File: src/rtl/gps_sample_packer_pkg.sv
// Shared constants and types for the GPS sample packer: nibble layout,
// the default FIFO depth and the BYTE_FIRST tag position.
package gps_sample_packer_pkg;

    localparam int NIB_I1 = 3;
    localparam int NIB_I0 = 2;
    localparam int NIB_Q1 = 1;
    localparam int NIB_Q0 = 0;

    localparam int DEFAULT_FIFO_AW = 4;
    localparam int FIRST_TAG_BIT   = 8;
    localparam int ENTRY_W         = 9;

    typedef enum logic {
        PH_HIGH = 1'b0,
        PH_LOW  = 1'b1
    } phase_t;

endpackage

File: src/rtl/gps_sample_packer_sync_fifo.sv
// Show-ahead synchronous FIFO with full/empty/level status.
// The pointers carry one extra wrap bit so that full and empty can be told apart.
module sync_fifo #(
    parameter int WIDTH = 9,
    parameter int AW    = 4
) (
    input  logic             clk,
    input  logic             rst,
    input  logic             push,
    input  logic             pop,
    input  logic [WIDTH-1:0] din,
    output logic [WIDTH-1:0] dout,
    output logic             full,
    output logic             empty,
    output logic [AW:0]      level
);

    logic [WIDTH-1:0] mem [0:(1<<AW)-1];
    logic [AW:0]      wr_ptr;
    logic [AW:0]      rd_ptr;
    logic             do_push;
    logic             do_pop;

    assign full    = (wr_ptr[AW] != rd_ptr[AW]) && (wr_ptr[AW-1:0] == rd_ptr[AW-1:0]);
    assign empty   = (wr_ptr == rd_ptr);
    assign level   = wr_ptr - rd_ptr;
    assign do_push = push && !full;
    assign do_pop  = pop && !empty;
    assign dout    = mem[rd_ptr[AW-1:0]];

    always_ff @(posedge clk) begin
        if (do_push) begin
            mem[wr_ptr[AW-1:0]] <= din;
        end
    end

    always_ff @(posedge clk) begin
        if (rst) begin
            wr_ptr <= '0;
            rd_ptr <= '0;
        end else begin
            if (do_push) begin
                wr_ptr <= wr_ptr + 1'b1;
            end
            if (do_pop) begin
                rd_ptr <= rd_ptr + 1'b1;
            end
        end
    end

endmodule

File: src/rtl/gps_sample_packer.sv
// Packs pairs of 4-bit GPS I/Q samples into bytes, buffers them in a FIFO
// for the SPI stage, and tracks overflow with a resync tag on the next byte.
module gps_sample_packer
    import gps_sample_packer_pkg::*;
#(
    parameter int FIFO_AW = DEFAULT_FIFO_AW,
    parameter int DROP_W  = 8
) (
    input  logic               MCU_CLK_25_000,
    input  logic               RESET_P,
    input  logic               SAMPLE_STB,
    input  logic               GPS_I0,
    input  logic               GPS_I1,
    input  logic               GPS_Q0,
    input  logic               GPS_Q1,
    output logic [7:0]         BYTE_DATA,
    output logic               BYTE_VALID,
    output logic               BYTE_FIRST,
    input  logic               BYTE_READY,
    output logic [FIFO_AW:0]   FIFO_LEVEL,
    output logic               OVERFLOW,
    output logic [DROP_W-1:0]  DROP_COUNT,
    input  logic               CLR_OVF
);

    phase_t              phase_q;
    phase_t              phase_d;
    logic [3:0]          hold_q;
    logic [3:0]          nibble;
    logic                resync_q;
    logic                push;
    logic                drop;
    logic                fifo_full;
    logic                fifo_empty;
    logic [ENTRY_W-1:0]  fifo_din;
    logic [ENTRY_W-1:0]  fifo_dout;
    logic                ovf_q;
    logic [DROP_W-1:0]   drop_q;

    always_comb begin
        nibble         = '0;
        nibble[NIB_I1] = GPS_I1;
        nibble[NIB_I0] = GPS_I0;
        nibble[NIB_Q1] = GPS_Q1;
        nibble[NIB_Q0] = GPS_Q0;
    end

    always_ff @(posedge MCU_CLK_25_000) begin
        if (RESET_P) begin
            phase_q <= PH_HIGH;
        end else begin
            phase_q <= phase_d;
        end
    end

    always_comb begin
        phase_d = phase_q;
        push    = 1'b0;
        case (phase_q)
            PH_HIGH: if (SAMPLE_STB) phase_d = PH_LOW;
            PH_LOW: begin
                if (SAMPLE_STB) begin
                    push    = 1'b1;
                    phase_d = PH_HIGH;
                end
            end
            default: phase_d = PH_HIGH;
        endcase
    end

    // Full is taken from the pre-pop pointers, so a same-cycle pop never rescues a push.
    assign drop     = push && fifo_full;
    assign fifo_din = {resync_q, hold_q, nibble};

    always_ff @(posedge MCU_CLK_25_000) begin
        if (RESET_P) begin
            hold_q   <= '0;
            resync_q <= 1'b1;
            ovf_q    <= 1'b0;
            drop_q   <= '0;
        end else begin
            if (SAMPLE_STB && phase_q == PH_HIGH) begin
                hold_q <= nibble;
            end
            if (drop) begin
                resync_q <= 1'b1;
            end else if (push) begin
                resync_q <= 1'b0;
            end
            // A drop coinciding with a clear restarts the count at one.
            if (drop) begin
                ovf_q <= 1'b1;
                if (CLR_OVF) begin
                    drop_q <= DROP_W'(1);
                end else if (drop_q != '1) begin
                    drop_q <= drop_q + 1'b1;
                end
            end else if (CLR_OVF) begin
                ovf_q  <= 1'b0;
                drop_q <= '0;
            end
        end
    end

    sync_fifo #(
        .WIDTH (ENTRY_W),
        .AW    (FIFO_AW)
    ) u_fifo (
        .clk   (MCU_CLK_25_000),
        .rst   (RESET_P),
        .push  (push),
        .pop   (BYTE_READY),
        .din   (fifo_din),
        .dout  (fifo_dout),
        .full  (fifo_full),
        .empty (fifo_empty),
        .level (FIFO_LEVEL)
    );

    assign BYTE_VALID = !fifo_empty;
    assign BYTE_DATA  = fifo_empty ? 8'h00 : fifo_dout[7:0];
    assign BYTE_FIRST = fifo_empty ? 1'b0  : fifo_dout[FIRST_TAG_BIT];
    assign OVERFLOW   = ovf_q;
    assign DROP_COUNT = drop_q;

endmodule

File: config.mk
export PLATFORM = asap7
export DESIGN_NAME = gps_sample_packer
export DESIGN_NICKNAME = d
export VERILOG_FILES = /design/src/rtl/gps_sample_packer_pkg.sv /design/src/rtl/gps_sample_packer_sync_fifo.sv /design/src/rtl/gps_sample_packer.sv
export SDC_FILE = /design/constraint.sdc
export NUM_CORES = 1
export LEC_CHECK = 0
export ABC_AREA = 1
export BUFFER_PORTS_ARGS = -buffer_cell BUFx4_ASAP7_75t_R
export CORE_UTILIZATION = 46
export CORNER = TC
export CTS_CLUSTER_SIZE = 40
export DETAILED_ROUTE_END_ITERATION = 6
export GPL_ROUTABILITY_DRIVEN = 0
export SKIP_LAST_GASP = 1
export SLEW_MARGIN = 10
export SYNTH_ARGS = -nofsm -noshare
export SYNTH_HDL_FRONTEND = slang
export SYNTH_SLANG_ARGS = --single-unit
File: constraint.sdc
# times in ps, capacitances in fF
create_clock -name MCU_CLK_25_000 -period 530 [get_ports MCU_CLK_25_000]
set_input_delay 26.5 -clock MCU_CLK_25_000 [delete_from_list [all_inputs] [get_ports MCU_CLK_25_000]]
set_output_delay 26.5 -clock MCU_CLK_25_000 [all_outputs]
set_load 2 [all_outputs]
==> flow_summary.yaml <==
outcome:
  status: "complete, no violations"
cells_and_area:
  final_cell_mix: "AO21x1, DFFHQNx1, NAND2x1"
  final_util: 0.496
  fill_cells: 1472
  nets: 1075
  areaGrowthSynthToFinish_pct: 6.56
  final_common_cell: "AO21x1"
  diodes: 0
  layout-drive-gt1-share: 0.147
route:
  drt_iter0_drc: 247
  routed_wl_um: 3240
  final_antenna_net_count: 0
  wl_per_cell_um: 2.69
  viasPerCell: 8.14
  vias: 9790
  drcViolationCount: 0
  first_pass_iters: 4
clocking:
  holdBufCountCts: 18
  tritoncts: "done"
  path_clk_slew_ps: 18
  cts_resized: 0
  cts_buffers: 17
  htreeDepth: 4
  cts_setup_buffers: 0
  cts-root-buf: "BUFx4"
  cts_buffer_depth: 2
  clk_latency_ps: 87
  clock_sinks: 173
global_route:
  grtUsagem2: 0.274
  busiest_layer: "M2"
  grt-ovfl-total: 0
  grt_pass1_wl_um: 4940
  grtUsageTotal: 0.108
  grt_max_degree: 73
  grt_pass1_vias: 8825
  use_m3: 0.214
  grt_use_m4: 0.0249
critical_path:
  crit_buf_inv: 3
  path_class: "reg2out"
  cp.arrival_ps: 427
  cp_slowest_cell: "DFFHQNx2"
  crit_path_end_kind: "output pin"
  r2r_slack_ps: 121
  crit_fanout: 37
  path_cells: "INVx2 -> BUFx6f -> AO21x1 -> AO21x1 -> AOI21x1 -> OAI21x1 -> AOI21x1 -> BUFx4"
  cp.required_ps: 503
  path_delay_family: "buffers and inverters"
  start_kind: "flip-flop"
  max_stage_delay_ps: 63
floorplanning:
  core_area_um2: 290
  die_y_um: 19.1
  io_pins: 33
  initial_utilization: 0.465
  num_rows: 63
  die_w_um: 19.1
  dieArea_um2: 366
logic_synthesis:
  ys_seq_area_frac: 0.373
  synth_area_um2: 135
  yosys_warnings: 1
  yosysTopAreaCell: "DFFHQNx1"
  synth_fp_nets: 1089
  ys_ff_latch: 173
  ys_top_cells_by_area: "DFFHQNx1, AO21x1, OR4x1"
  syn_avg_cell_area_um2: 0.125
  synth_top_area_frac: 0.373
  syn_inst: 1078
  synthDistinctLibCells: 25
timing:
  finalSetupViolCount: 0
  fin_crit_sh: 0.856
  slew_violations: 0
  finalWorstSetupSlack_ps: 76.5
  fmax_ghz: 2.21
  post-route-min-period_ps: 453
  worst_clock_skew_ps: 6.13
  fin_worst_hold_slack_ps: 3.84
  worst_pin_slew_ps: 270
  relSlewSlack: 0.157
  hold_viol: 0
  grt_setup_unrepaired: "false"
  setup_tns_ps: 0
power_and_ir_drop:
  leakagePower_nw: 137
  clockPowerShare: 0.390
  seqPwrFrac: 0.457
  switching_share: 0.275
  p_sw_uw: 264
  p_comb_frac: 0.153
  power.density_nw_per_um2: 6660
  ir_worst_vdd_v: 0.00230
  p_int_uw: 696
placed_design:
  place_hpwl_um: 1820
  pre_cts_slack_ps: 123
  io_buffers: 32
hold_path:
  worstHoldPathType: "in2reg"
run:
  cap_violations: 0
routing by layer:
metal | vias to the layer above | wire, um
M3 | 507 | 1570
M1 | 3756 | -
M4 | 22 | 288
M2 | 5505 | 1370
M5 | 0 | 18
M6 | 0 | 0
M7 | - | 0
power by group through the flow:
stage	registers (mW)	logic [mW]	clock network, mW
after floorplan	0.447	0.127	0
after global placement	0.453	0.144	0
after detailed placement	0.453	0.145	0
after CTS	0.439	0.147	0.375
after global routing	0.440	0.154	0.386
final	0.439	0.147	0.374
metrics by stage:
| step | power (mW) | cells | instance area, um2 |
|---|---|---|---|
| after global placement | 0.597 | 1153 | 136 |
| after global routing | 0.979 | 1203 | 144 |
| after floorplan | 0.574 | 1078 | 135 |
| after CTS | 0.962 | 1203 | 144 |
| final | 0.959 | 1203 | 144 |
| after detailed placement | 0.598 | 1153 | 136 |
kinds of logic after synthesis:
kind of cell | after synthesis | synth area share
AOI/OAI and AO/OA | 385 | 0.269
xor gates and xnor gates | 14 | 0.0166
adders and majority gates | 2 | 0.00302
buffers and inverters | 143 | 0.0739
DFF | 173 | 0.373
and+or+nand+nor | 361 | 0.264
worst reg2reg max path, stage by stage, from the launching register on:
cell	delay (ps)
DFFHQNx1	83
XOR2x2	44
NOR2x1	14
NAND2x1	16
OAI21x1	37
BUFx3	57
NOR2x1	22
BUFx3	50
AO21x1	58
NAND2x2	14
worst paths after layout:
path                                  from  cells past startpoint                       endpoint
max                              flip-flop                      8                   BYTE_DATA[2]
min                             BYTE_READY                      5  u_fifo.rd_ptr[4]$_SDFFE_PP0P_
max reg2reg  u_fifo.wr_ptr[1]$_SDFFE_PP0P_                      9     u_fifo.mem[5][6]$_DFFE_PP_
min reg2reg     DROP_COUNT[7]$_SDFFE_PP0P_                      1     DROP_COUNT[7]$_SDFFE_PP0P_
synth_stat cells:
library cell and count:
OR3x1 10, NAND2x2 23, INVx2 2, XOR2x2 14, OA21x2 1, OA211x2 5, NOR2x1 25, BUFx4 1
FAx1 2, NOR3x1 3, AOI21x1 61, NAND2x1 148, AND3x1 3, AO21x1 295, DFFHQNx1 173, INVx1 35
OR4x1 135, BUFx6f 3, BUFx2 77, AO221x1 1, AND2x2 5, OR2x2 1, OAI21x1 22, NAND3x1 8
BUFx3 25
state kept, by name, indices dropped and copies added, names as in the netlist, named ones only:
register and count:
DROP_COUNT 8, OVERFLOW 1, u_fifo.mem 144, resync_q 1, phase_q 1, u_fifo.rd_ptr 5
u_fifo.wr_ptr 5, hold_q 4
final cells by class:
type                       count  area, um2  area share
multi-input combinational    762       74.7       0.519
sequential                   173       50.5       0.351
timing repair buffer          73       6.71      0.0466
clock buffer                  23       4.99      0.0346
tap                          126       3.67      0.0255
clock inverter                 9       1.81      0.0126
inverter                      37       1.66      0.0115
No activity file was read; power rests on OpenSTA's default activity.
